### config.mk
export PLATFORM = ihp-sg13g2
export DESIGN_NAME = hazard_fwd_unit
export DESIGN_NICKNAME = d
export VERILOG_FILES = /design/src/rtl/hazard_fwd_unit.sv
export SDC_FILE = /design/constraint.sdc
export NUM_CORES = 1
export LEC_CHECK = 0
export ABC_AREA = 1
export CAP_MARGIN = 20
export CELL_PAD_IN_SITES_DETAIL_PLACEMENT = 0
export CELL_PAD_IN_SITES_GLOBAL_PLACEMENT = 1
export CORE_UTILIZATION = 48
export DETAILED_ROUTE_END_ITERATION = 8
export DONT_BUFFER_PORTS = 1
export HOLD_SLACK_MARGIN = 0.03
export PLACE_DENSITY = 0.78
export SYNTH_ARGS = -nofsm -noshare
export SYNTH_HDL_FRONTEND = slang
export SYNTH_SLANG_ARGS = --single-unit
### constraint.sdc
create_clock -name clk -period 1 [get_ports clk]
set_input_delay 0.1 -clock clk [delete_from_list [all_inputs] [get_ports clk]]
set_output_delay 0.1 -clock clk [all_outputs]
set_load 0.02 [all_outputs]
### src/rtl/hazard_fwd_unit.sv
// Hazard detection and forwarding controller with a private destination scoreboard.
// Optional HAZARD_STATS_EN macro adds saturating stall/flush event counters.
module hazard_fwd_unit #(
  parameter int ADDR_W     = 5,
  parameter int DEPTH      = 3,
  parameter int LOAD_READY = 1,
  parameter int SEL_W      = $clog2(DEPTH + 1)
) (
  input  logic              clk,
  input  logic              rst_n,
  input  logic              hold,
  input  logic              id_valid,
  input  logic [ADDR_W-1:0] id_rs,
  input  logic [ADDR_W-1:0] id_rt,
  input  logic              id_rs_used,
  input  logic              id_rt_used,
  input  logic              id_wen,
  input  logic [ADDR_W-1:0] id_waddr,
  input  logic              id_is_load,
  input  logic              id_redirect,
  output logic [SEL_W-1:0]  fwd_a_sel,
  output logic [SEL_W-1:0]  fwd_b_sel,
  output logic              stall,
  output logic              if_en,
  output logic              id_en,
  output logic              id_rst,
  output logic              exe_rst
`ifdef HAZARD_STATS_EN
  ,
  output logic [31:0]       stall_cnt,
  output logic [31:0]       flush_cnt
`endif
);

  typedef struct packed {
    logic [SEL_W-1:0] sel;
    logic             not_ready;
  } fwd_t;

  // Scoreboard: index 0 = EXE, growing towards WB.
  logic [DEPTH-1:0]  v_q;
  logic [DEPTH-1:0]  ld_q;
  logic [ADDR_W-1:0] waddr_q [DEPTH];
  logic [DEPTH-1:0]  rdy;

  fwd_t fwd_a;
  fwd_t fwd_b;

  // Readiness depends only on where a load currently sits, so it is derived
  // from the index instead of being stored and recomputed on every shift.
  always_comb begin
    for (int k = 0; k < DEPTH; k++) begin
      rdy[k] = ~ld_q[k] | (k >= LOAD_READY);
    end
  end

  function automatic fwd_t lookup(input logic used, input logic [ADDR_W-1:0] addr);
    fwd_t r;
    r = '0;
    // Scanning oldest to youngest lets the youngest match overwrite the rest.
    for (int k = DEPTH - 1; k >= 0; k--) begin
      if (used && addr != '0 && v_q[k] && waddr_q[k] == addr) begin
        r.sel       = rdy[k] ? SEL_W'(k + 1) : '0;
        r.not_ready = ~rdy[k];
      end
    end
    return r;
  endfunction

  // NOTE: every always_comb output gets a default before any conditional
  // assignment; a path that leaves one unassigned infers a latch.
  always_comb begin
    fwd_a     = lookup(id_rs_used, id_rs);
    fwd_b     = lookup(id_rt_used, id_rt);
    fwd_a_sel = fwd_a.sel;
    fwd_b_sel = fwd_b.sel;
    stall     = id_valid & (fwd_a.not_ready | fwd_b.not_ready);
    if_en     = ~hold & ~stall;
    id_en     = ~hold & ~stall;
    exe_rst   = ~hold & stall;
    // A stalled branch has unresolved operands, so its redirect is not trusted.
    id_rst    = ~hold & ~stall & id_redirect;
  end

  // NOTE: sequential state uses non-blocking assignments so every register
  // samples pre-edge values and the shift order inside the loop is irrelevant.
  always_ff @(posedge clk or negedge rst_n) begin
    if (!rst_n) begin
      v_q <= '0;
    end else if (!hold) begin
      for (int k = DEPTH - 1; k > 0; k--) begin
        v_q[k] <= v_q[k-1];
      end
      v_q[0] <= id_valid & id_wen & ~stall;
    end
  end

  // NOTE: only the valid bits need reset; address and load flags are ignored
  // while their valid bit is clear, so they stay plain unreset flops.
  always_ff @(posedge clk) begin
    if (!hold) begin
      for (int k = DEPTH - 1; k > 0; k--) begin
        waddr_q[k] <= waddr_q[k-1];
        ld_q[k]    <= ld_q[k-1];
      end
      waddr_q[0] <= id_waddr;
      ld_q[0]    <= id_is_load;
    end
  end

`ifdef HAZARD_STATS_EN
  always_ff @(posedge clk or negedge rst_n) begin
    if (!rst_n) begin
      stall_cnt <= '0;
      flush_cnt <= '0;
    end else begin
      if (exe_rst && stall_cnt != '1) stall_cnt <= stall_cnt + 32'd1;
      if (id_rst && flush_cnt != '1)  flush_cnt <= flush_cnt + 32'd1;
    end
  end
`endif

endmodule

### ihp-sg13g2_excerpts/config.mk
# Excerpt of ihp-sg13g2/config.mk
# A value set with ?= is a default, which the design's own settings replace.
export DONT_USE_CELLS += \
sg13g2_lgcp_1 \
sg13g2_sighold \
sg13g2_slgcp_1 \
sg13g2_dfrbp_2
export MIN_ROUTING_LAYER    ?= Metal2
export MAX_ROUTING_LAYER    ?= Metal5
### ihp-sg13g2_excerpts/tech.lef
# Excerpt of ihp-sg13g2/lef/sg13g2_tech.lef
LAYER Metal2
  TYPE ROUTING ;
  DIRECTION VERTICAL ;
  PITCH 0.48 ;
  WIDTH 0.20 ;
END Metal2
LAYER Metal3
  TYPE ROUTING ;
  DIRECTION HORIZONTAL ;
  PITCH 0.42 ;
  WIDTH 0.20 ;
END Metal3
LAYER Metal4
  TYPE ROUTING ;
  DIRECTION VERTICAL ;
  PITCH 0.48 ;
  WIDTH 0.20 ;
END Metal4
LAYER Metal5
  TYPE ROUTING ;
  DIRECTION HORIZONTAL ;
  PITCH 0.42 ;
  WIDTH 0.20 ;
END Metal5
# Excerpt of ihp-sg13g2/lef/sg13g2_stdcell.lef
SITE CoreSite
  CLASS CORE ;
  SIZE 0.48 BY 3.78 ;
END CoreSite
### ihp-sg13g2_excerpts/setRC.tcl
# Excerpt of ihp-sg13g2/setRC.tcl
# kohm/um and pF/um, for estimates until the routed wires are extracted.
set_layer_rc -layer Metal2 -resistance 2.53519E-03 -capacitance 1.69121E-04
set_layer_rc -layer Metal3 -resistance 1.54329E-03 -capacitance 1.82832E-04
set_layer_rc -layer Metal4 -resistance 6.31424E-04 -capacitance 1.66454E-04
set_layer_rc -layer Metal5 -resistance 6.84051E-04 -capacitance 8.57431E-05
set_wire_rc -signal -resistance 2.07259E-03 -capacitance 1.73072E-04
set_wire_rc -clock -resistance 2.48603E-03 -capacitance 1.44812E-04
### ihp-sg13g2_excerpts/cells.lib
/* Parts of the Liberty data used for synthesis and timing (excerpt, values as in the source).
   Cells: for some kinds of gate, the type with the most instances after synthesis. Some cells of
   the worst setup path after synthesis are included. Some of that path's arcs have their delay
   table, with only the index points near the path's slews and loads. Of an arc's conditions, only
   those that set its delay on the path are kept. Further tables are examples, with their first few
   index points only. Other cells, attributes and tables are omitted. */
/* ihp-sg13g2/lib/sg13g2_stdcell_typ_1p20V_25C.lib */
library (sg13g2_stdcell_typ_1p20V_25C) {
  delay_model : table_lookup;
  capacitive_load_unit (1,pf);
  leakage_power_unit : "1pW";
  time_unit : "1ns";
  voltage_unit : "1V";
  nom_temperature : 25;
  nom_voltage : 1.2;
  operating_conditions (sg13g2_stdcell_typ_1p20V_25C) {
    process : 1;
    temperature : 25;
    voltage : 1.2;
  }
  power_lut_template (POWER_7x7ds1) {
    variable_1 : input_transition_time;
    variable_2 : total_output_net_capacitance;
  }
  lu_table_template (TIMING_DELAY_7x7ds1) {
    variable_1 : input_net_transition;
    variable_2 : total_output_net_capacitance;
  }
  power_lut_template (passive_POWER_7x1ds1) {
    variable_1 : input_transition_time;
  }
  cell (sg13g2_buf_1) {
    area : 7.2576;
    pin (X) {
      direction : "output";
      function : "A";
      timing () {
        related_pin : "A";
        timing_sense : positive_unate;
        timing_type : combinational;
        cell_fall (TIMING_DELAY_7x7ds1) {
          index_1 ("0.0186, 0.0966, 0.174");
          index_2 ("0.001, 0.0234, 0.039");
          values ( \
            "0.0526983, 0.107891, 0.142774", \
            "0.0854813, 0.142136, 0.177085", \
            "0.105421, 0.163464, 0.198522" \
          );
        }
      }
    }
    pin (A) {
      direction : "input";
      capacitance : 0.00226339;
      rise_capacitance : 0.00229273;
      fall_capacitance : 0.00223405;
    }
  }
  cell (sg13g2_dfrbpq_1) {
    area : 48.9888;
    cell_leakage_power : 510.516;
    pin (Q) {
      direction : "output";
      function : "IQ";
      timing () {
        related_pin : "CLK";
        timing_sense : non_unate;
        timing_type : rising_edge;
        cell_rise (TIMING_DELAY_7x7ds1) {
          index_1 ("0.0186, 0.0966");
          index_2 ("0.001, 0.0234");
          values ( \
            "0.156312, 0.221556", \
            "0.193883, 0.259702" \
          );
        }
      }
    }
    pin (CLK) {
      direction : "input";
      capacitance : 0.00276968;
      rise_capacitance : 0.00296935;
      fall_capacitance : 0.00253673;
      internal_power () {
        rise_power (passive_POWER_7x1ds1) {
          index_1 ("0.0186, 0.0966, 0.174");
          values ( \
            "0.0110468, 0.0106605, 0.0106869" \
          );
        }
      }
    }
    pin (D) {
      direction : "input";
      capacitance : 0.00141962;
      rise_capacitance : 0.00140953;
      fall_capacitance : 0.00142972;
    }
    pin (RESET_B) {
      direction : "input";
      capacitance : 0.00508666;
      rise_capacitance : 0.00509659;
      fall_capacitance : 0.00507838;
    }
    ff (IQ,IQN) {
      clear : "RESET_B'";
      clocked_on : "CLK";
      next_state : "D";
    }
  }
  cell (sg13g2_inv_1) {
    area : 5.4432;
    cell_leakage_power : 63.0032;
    pin (Y) {
      direction : "output";
      function : "!(A)";
      timing () {
        related_pin : "A";
        timing_sense : negative_unate;
        timing_type : combinational;
        cell_fall (TIMING_DELAY_7x7ds1) {
          index_1 ("0.0186, 0.0966");
          index_2 ("0.001, 0.0234");
          values ( \
            "0.0198838, 0.0721482", \
            "0.0396842, 0.11785" \
          );
        }
      }
    }
    pin (A) {
      direction : "input";
      capacitance : 0.00286745;
      rise_capacitance : 0.0029192;
      fall_capacitance : 0.00281571;
    }
  }
  cell (sg13g2_nand2_1) {
    area : 7.2576;
    cell_leakage_power : 81.2456;
    pin (Y) {
      direction : "output";
      function : "!(A*B)";
    }
    pin (A) {
      direction : "input";
      capacitance : 0.00288593;
      rise_capacitance : 0.00292764;
      fall_capacitance : 0.00284422;
    }
    pin (B) {
      direction : "input";
      capacitance : 0.00297812;
      rise_capacitance : 0.00309603;
      fall_capacitance : 0.0028602;
    }
  }
  cell (sg13g2_nand2_2) {
    area : 10.8864;
    pin (Y) {
      direction : "output";
      function : "!(A*B)";
      timing () {
        related_pin : "A";
        timing_sense : negative_unate;
        timing_type : combinational;
        cell_rise (TIMING_DELAY_7x7ds1) {
          index_1 ("0.0186, 0.0966, 0.174");
          index_2 ("0.001, 0.0468, 0.078");
          values ( \
            "0.0204448, 0.0866931, 0.130066", \
            "0.0389719, 0.129352, 0.17423", \
            "0.0479238, 0.162963, 0.213153" \
          );
        }
      }
    }
    pin (A) {
      direction : "input";
      capacitance : 0.00559162;
      rise_capacitance : 0.00568422;
      fall_capacitance : 0.00549903;
    }
    pin (B) {
      direction : "input";
      capacitance : 0.00571313;
      rise_capacitance : 0.00595231;
      fall_capacitance : 0.00547395;
    }
  }
  cell (sg13g2_nand4_1) {
    area : 10.8864;
    pin (Y) {
      direction : "output";
      function : "!(A*B*C*D)";
      timing () {
        related_pin : "A";
        timing_sense : negative_unate;
        timing_type : combinational;
        cell_fall (TIMING_DELAY_7x7ds1) {
          index_1 ("0.0186, 0.0966, 0.174");
          index_2 ("0.001, 0.0234");
          values ( \
            "0.0571422, 0.23621", \
            "0.0832838, 0.269501", \
            "0.101703, 0.302745" \
          );
        }
      }
    }
    pin (A) {
      direction : "input";
      capacitance : 0.00287103;
      rise_capacitance : 0.00290247;
      fall_capacitance : 0.00283958;
    }
    pin (B) {
      direction : "input";
      capacitance : 0.00301034;
      rise_capacitance : 0.00310698;
      fall_capacitance : 0.00291369;
    }
    pin (C) {
      direction : "input";
      capacitance : 0.00302907;
      rise_capacitance : 0.00313842;
      fall_capacitance : 0.00291972;
    }
    pin (D) {
      direction : "input";
      capacitance : 0.00299934;
      rise_capacitance : 0.00312127;
      fall_capacitance : 0.00287742;
    }
  }
  cell (sg13g2_nor2_2) {
    area : 10.8864;
    pin (Y) {
      direction : "output";
      function : "!(A+B)";
      timing () {
        related_pin : "B";
        timing_sense : negative_unate;
        timing_type : combinational;
        cell_rise (TIMING_DELAY_7x7ds1) {
          index_1 ("0.0186, 0.0966, 0.174");
          index_2 ("0.001, 0.0234, 0.039");
          values ( \
            "0.0310609, 0.0993172, 0.144975", \
            "0.0515849, 0.133242, 0.179925", \
            "0.062146, 0.161613, 0.212425" \
          );
        }
      }
    }
    pin (A) {
      direction : "input";
      capacitance : 0.00580332;
      rise_capacitance : 0.0057576;
      fall_capacitance : 0.00584904;
    }
    pin (B) {
      direction : "input";
      capacitance : 0.00560432;
      rise_capacitance : 0.00575112;
      fall_capacitance : 0.00545751;
    }
  }
  cell (sg13g2_xnor2_1) {
    area : 14.5152;
    pin (Y) {
      direction : "output";
      function : "!(A^B)";
      timing () {
        related_pin : "A";
        timing_sense : positive_unate;
        timing_type : combinational;
        when : "B";
        cell_rise (TIMING_DELAY_7x7ds1) {
          index_1 ("0.0186, 0.0966");
          index_2 ("0.001, 0.0234, 0.039");
          values ( \
            "0.0729248, 0.140903, 0.184162", \
            "0.10391, 0.172873, 0.216345" \
          );
        }
      }
    }
    pin (A) {
      direction : "input";
      capacitance : 0.00562179;
      rise_capacitance : 0.00565498;
      fall_capacitance : 0.0055886;
    }
    pin (B) {
      direction : "input";
      capacitance : 0.00508831;
      rise_capacitance : 0.00510961;
      fall_capacitance : 0.00506701;
    }
  }
  cell (sg13g2_xor2_1) {
    area : 14.5152;
    cell_leakage_power : 184.817;
    pin (X) {
      direction : "output";
      function : "(A^B)";
      internal_power () {
        related_pin : "B";
        rise_power (POWER_7x7ds1) {
          index_1 ("0.0186, 0.0966");
          index_2 ("0.001, 0.0234, 0.039");
          values ( \
            "0.00742155, 0.00698425, 0.00675817", \
            "0.00669373, 0.00663575, 0.00648968" \
          );
        }
      }
    }
    pin (A) {
      direction : "input";
      capacitance : 0.00574527;
      rise_capacitance : 0.00581365;
      fall_capacitance : 0.00567688;
    }
    pin (B) {
      direction : "input";
      capacitance : 0.00513561;
      rise_capacitance : 0.00521677;
      fall_capacitance : 0.00505445;
    }
  }
}
### Word-level counts from Yosys, hierarchy flattened

Memories as Yosys holds them, arrays and structs flattened.
Index checks and enable logic that the tools add are counted.
W data, S select, Z words.

* eq/ne operators: 6
* mux-type cells: 8
* bitwise operators: 9
* reductions and logical operators: 16

Operator list (count)
* $eq A5 B5 Y1: 6
* $mux W3: 6
* $logic_and A1 B1 Y1: 14
* $reduce_bool A5 Y1: 2
* $and A1 B1 Y1: 6
* $mux W1: 2
* $not A1 Y1: 2
* $or A1 B1 Y1: 1

* register bits: 4
* RAM bits: 15
* input port bits: 24
* output and inout bits: 9
* logic and storage cells: 42
* memories: 1

Memories
* waddr_q: words 3, bits a word 5, rd ports 3, clocked after Yosys merged registers in 0, write ports 3, RTL line 43 `logic [ADDR_W-1:0] waddr_q [DEPTH];`

### Depth between registers and ports, before layout

* word-level depth: 12
* gate-level depth with buffers: 10

### Worst setup path before layout

No wires, ideal clock.

* path kind: register to output
* start point: mem waddr_q[0][2]
* end point: out if_en
* arrival time: 915 ps
* path slack: -15 ps
* cell stages (with the launch flop): 10
* path through: dfrbpq_1 -> xnor2_1 -> nand2_1 -> nor2_2 -> nand4_1 -> nand2_2 -> nand2_2 -> nand2_2 -> inv_1 -> buf_1

RTL lines
* start: declaration: RTL line 43
* end: declaration: RTL line 24 `output logic if_en,`

### The excerpt's cells in the synthesized netlist

Cells by type
* dfrbpq_1: count 19, area of all instances 930.8 um2
* inv_1: count 17, area of all instances 92.5 um2
* xor2_1: count 15, area of all instances 217.7 um2
* nand2_1: count 15, area of all instances 108.9 um2
* xnor2_1: count 11, area of all instances 159.7 um2
* nand4_1: count 6, area of all instances 65.3 um2
* buf_1: count 4, area of all instances 29.0 um2
* nand2_2: count 3, area of all instances 32.7 um2
* nor2_2: count 2, area of all instances 21.8 um2
* types not in the excerpt (12): count 57, area of all instances 573.4 um2
* total: count 149, area of all instances 2231.7 um2

### Cell delays on the worst setup path before layout

No wires, ideal clock.

* path kind: register to output
* launch clock arrival: 0.0000 ns

Arcs
* dfrbpq_1: arc CLK->Q, edge in and out rise->rise, slew at the input 0.0000 ns, fanout 4, output load 0.0172 pF, arc delay 0.1946 ns, arrival at the output 0.1946 ns
* xnor2_1: arc A->Y, edge in and out rise->rise, slew at the input 0.0795 ns, fanout 1, output load 0.0031 pF, arc delay 0.1036 ns, arrival at the output 0.2981 ns
* nand2_1: arc B->Y, edge in and out rise->fall, slew at the input 0.0611 ns, fanout 1, output load 0.0055 pF, arc delay 0.0683 ns, arrival at the output 0.3665 ns
* nor2_2: arc B->Y, edge in and out fall->rise, slew at the input 0.0503 ns, fanout 2, output load 0.0058 pF, arc delay 0.0552 ns, arrival at the output 0.4217 ns
* nand4_1: arc A->Y, edge in and out rise->fall, slew at the input 0.0476 ns, fanout 2, output load 0.0083 pF, arc delay 0.1260 ns, arrival at the output 0.5477 ns
* nand2_2: arc B->Y, edge in and out fall->rise, slew at the input 0.1305 ns, fanout 2, output load 0.0092 pF, arc delay 0.0712 ns, arrival at the output 0.6189 ns
* nand2_2: arc A->Y, edge in and out rise->fall, slew at the input 0.0522 ns, fanout 3, output load 0.0112 pF, arc delay 0.0611 ns, arrival at the output 0.6800 ns
* nand2_2: arc A->Y, edge in and out fall->rise, slew at the input 0.0507 ns, fanout 2, output load 0.0059 pF, arc delay 0.0362 ns, arrival at the output 0.7162 ns
* inv_1: arc A->Y, edge in and out rise->fall, slew at the input 0.0284 ns, fanout 2, output load 0.0222 pF, arc delay 0.0750 ns, arrival at the output 0.7912 ns
* buf_1: arc A->X, edge in and out fall->fall, slew at the input 0.0735 ns, fanout 1, output load 0.0200 pF, arc delay 0.1234 ns, arrival at the output 0.9146 ns

* arrival time: 0.9146 ns
* required time: 0.9000 ns
* path slack: -0.0146 ns

==> flow_metrics.py <==
metrics = {
    "outcome": {
        "outcome": "finished with violations",
        "violations": "negative setup slack",
    },
    "timing": {
        "final_hold_viol_count": 0,
        "fin_crit_sh_pct": 124,
        "slew_violations": 0,
        "setup_slack_ns": -0.242,
        "rsz0062_at_grt": "true",
        "drv_fanout": 0,
        "setup_violations": 9,
        "skew_ns": 0.00694,
        "max_freq_mhz": 805,
        "worst-slew-pin-transition_ns": 0.179,
        "finalSetupTns_ns": -1.83,
        "slew_headroom_pct": 92.9,
        "period_needed_ns": 1.24,
    },
    "cts": {
        "ctsHtreeMaxLevel": 2,
        "cts.clk_slew.worst_paths_ns": 0.06,
        "insertion_delay_ns": 0.20,
        "cts.sinks": 19,
        "cts_buffers": 5,
        "root_buffer": "buf_2",
        "clk_path_buf_depth": 2,
        "cts_tree": "built",
    },
    "pwr": {
        "p_sw_share_pct": 21.0,
        "p_leak_nw": 111,
        "powerDensity_nw_per_um2": 614,
        "p_int_w": 0.00140,
        "seqPwrFrac_pct": 66.9,
        "pwr-share-clk_pct": 15.3,
        "combPwrFrac_pct": 17.8,
        "switchingPower_w": 0.000373,
        "peakVddDrop_mv": 5.40,
    },
    "worst_setup_path": {
        "path_delay_family": "simple AND/OR/NAND/NOR gates",
        "endpoint_kind": "output pin",
        "ff2ff_path_depth": 6,
        "path_cells": "xnor2_1, nand2_2, nor2_2, nand4_1, nand2_2, nand2_2, nor2_2, buf_2",
        "arrival_ns": 1.14,
        "critPathSlowestCell": "dfrbpq_2",
        "critical_path_depth": 8,
        "worstSetupPathType": "flip-flop to output pin",
        "crit_fanout": 4,
        "start_kind": "flip-flop",
        "crit_buf_inv": 1,
        "cpMostUsedCell": "nand2_2",
        "slowest_delay_ns": 0.22,
        "required_ns": 0.90,
    },
    "floorplanning": {
        "chipWidth_um": 103,
        "tap_cells": 0,
        "core.rowCount": 17,
        "start_util_pct": 51.3,
        "fp.dieArea_um2": 10600,
        "ioPinCount": 33,
        "core-area_um2": 4350,
        "die_height_um": 103,
    },
    "cells_and_area": {
        "layout.nets": 230,
        "final_core_util_pct": 66.5,
        "area_growth_pct": 29.5,
        "fin_area_um2": 2890,
        "antenna_cells": 0,
        "layout-drive-gt1-share_pct": 21.0,
    },
    "placed_design": {
        "gp_congestion": 0.478,
        "place_area_um2": 2440,
        "port_buffers": 0,
        "place_hpwl_mm": 3.32,
    },
    "routing": {
        "via_per_inst": 5.38,
        "vias": 1102,
        "dr.pass1.iters": 4,
        "remaining_drc_errors": 0,
        "wirelength_mm": 4.60,
        "ant_nets": 0,
        "drtIter0Drc": 61,
        "wl_per_cell_um": 22.5,
    },
    "min_path": {
        "hp-class": "input pin to flip-flop",
        "holdPathStages": 4,
    },
    "synth": {
        "synth_area_per_cell_um2": 15.0,
        "yosys.area_share.xor_xnor_pct": 16.9,
        "yosysSeqAreaShare_pct": 41.7,
        "yosys_warnings": 2,
        "syn_area_um2": 2230,
        "synth.mux.area_fraction_pct": 6.50,
        "ys_types": 21,
        "ys_seq_elements": 19,
        "synth_compound_area_share_pct": 7.72,
        "syn-instance-count": 149,
        "synthSimpleGateAreaFrac_pct": 20.9,
        "synth_comb_area_leader": "simple AND/OR/NAND/NOR gates",
    },
    "global_routing": {
        "grt-ovfl-total": 0,
        "grt_pass1_wl_mm": 7.10,
        "grt_pass1_vias": 1094,
        "grtUsageTotal_pct": 6.26,
        "grt_max_degree": 19,
        "antenna_found_initial": 0,
    },
    "run": {
        "cap_violations": 0,
    },
}
## routing by layer
metal   up-vias  track usage, %  part of all wire, %  routed length, um
Metal5        -               0                    0                  0
Metal4        0           0.367                  3.6                164
Metal3       38            9.30                   41               1910
Metal2      472            16.4                   55               2530
Metal1      592               -                    -                  -
## power groups by stage
| stage | Combinational (W) | Clock, W | Sequential, W |
|---|---|---|---|
| 3_3_place_gp | 0.000238 | 0 | 0.00119 |
| 3_5_place_dp | 0.000241 | 0 | 0.00119 |
| 5_1_grt | 0.000354 | 0.000308 | 0.00119 |
| 6_report | 0.000317 | 0.000271 | 0.00119 |
| 4_1_cts | 0.000291 | 0.000274 | 0.00119 |
| 2_1_floorplan | 0.000199 | 0 | 0.00117 |
## cell usage in the layout (no fill, tap or decap)
| cell | synthesis | routed |
|---|---|---|
| nand3_1 | 5 | 5 |
| nand2_2 | 3 | 5 |
| xnor2_1 | 11 | 11 |
| o21ai_1 | 8 | 8 |
| nand4_1 | 6 | 6 |
| mux2_1 | 8 | 8 |
| nor3_2 | 0 | 4 |
| dfrbpq_2 | 0 | 9 |
| buf_1 | 4 | 18 |
| nor2b_1 | 3 | 2 |
| nor2b_2 | 1 | 2 |
| buf_8 | 0 | 1 |
| xor2_1 | 15 | 15 |
| buf_2 | 0 | 11 |
| nor2_2 | 2 | 3 |
| nand2b_1 | 2 | 2 |
| inv_2 | 0 | 2 |
| nor2_1 | 11 | 10 |
| dfrbpq_1 | 19 | 10 |
| nand2_1 | 15 | 13 |
| and2_1 | 1 | 1 |
| tiehi | 1 | 16 |
| dlygate4sd3_1 | 0 | 14 |
| a21oi_2 | 0 | 3 |
| a21oi_1 | 11 | 8 |
| inv_1 | 17 | 14 |
| inv_4 | 1 | 3 |
| nor3_1 | 5 | 1 |
## worst register-to-register path, delay by kind of cell, from the launching register on
kind                      cells  stage delay (ns)
AOI/OAI and AO/OA             1             0.06
DFF                           1             0.22
xor gates and xnor gates      1             0.11
and+or+nand+nor               4             0.38
## synth_stat cells
library cell,n,share of area (%)
nor3_1,5,2.0
nor2_2,2,0.98
inv_1,17,4.1
buf_1,4,1.3
nor2b_2,1,0.57
xor2_1,15,9.8
nand2_1,15,4.9
nand2_2,3,1.5
a21oi_1,11,4.5
nand3_1,5,2.0
nor2_1,11,3.6
nor2b_1,3,1.2
o21ai_1,8,3.3
mux2_1,8,6.5
nand2b_1,2,0.81
and2_1,1,0.41
nand4_1,6,2.9
tiehi,1,0.33
inv_4,1,0.49
dfrbpq_1,19,42
xnor2_1,11,7.2
## timing repair
action / CTS / global route
endpoints found under the hold margin: 19 / 3
endpoints found under the setup margin: 9 / 12
hold buffers: 11 / 3
resized for setup: 22 / 8
pin swaps: 9 / 8
setup buffers: 5 / 2
## stage by stage
stage	setup slack [ns]	power (W)	std cells	hold slack, ns
after detailed placement	-0.0475	0.00143	177	0.196
after global routing	-0.328	0.00185	205	0.275
after global placement	-0.0257	0.00143	177	0.191
after floorplan	0.0325	0.00137	164	0.197
final	-0.242	0.00177	205	0.267
after CTS	-0.227	0.00175	198	0.0397
## layout make-up
class / count / area, um2
clock inverters: 1 / 5.44
tie cells: 16 / 116
multi-input cells: 107 / 1220
flip-flops and latches: 19 / 947
clock buffers: 5 / 45.4
fillers: 220 / 1460
inverters: 18 / 118
repair buffers: 39 / 437
## state kept, by name, summed over array words and instances (netlist names)
name     flops
v_q          3
waddr_q     15
ld_q         1
## worst paths after layout
path / startpoint / to / slack, ns
worst max-delay path: waddr_q[0][0] / exe_rst / -0.24
worst min-delay path: id_rs_used / v_q[0] / 0.27
worst max register to register: waddr_q[0][0] / v_q[0] / 0.12
worst min register to register: v_q[2] / v_q[2] / 0.31
max in group asynchronous: rst_n / v_q[0] / 0.54
min in group asynchronous: rst_n / v_q[1] / 0.44
## cells by family after synthesis
| logic type | Yosys count |
|---|---|
| flip-flops | 19 |
| AND/OR/NAND/NOR | 54 |
| multiplexers | 8 |
| buffers and inverters | 22 |
| other | 1 |
| AO/OA/AOI/OAI | 19 |
| XOR/XNOR | 26 |
Note: power is estimated with default switching activity, not from simulation.
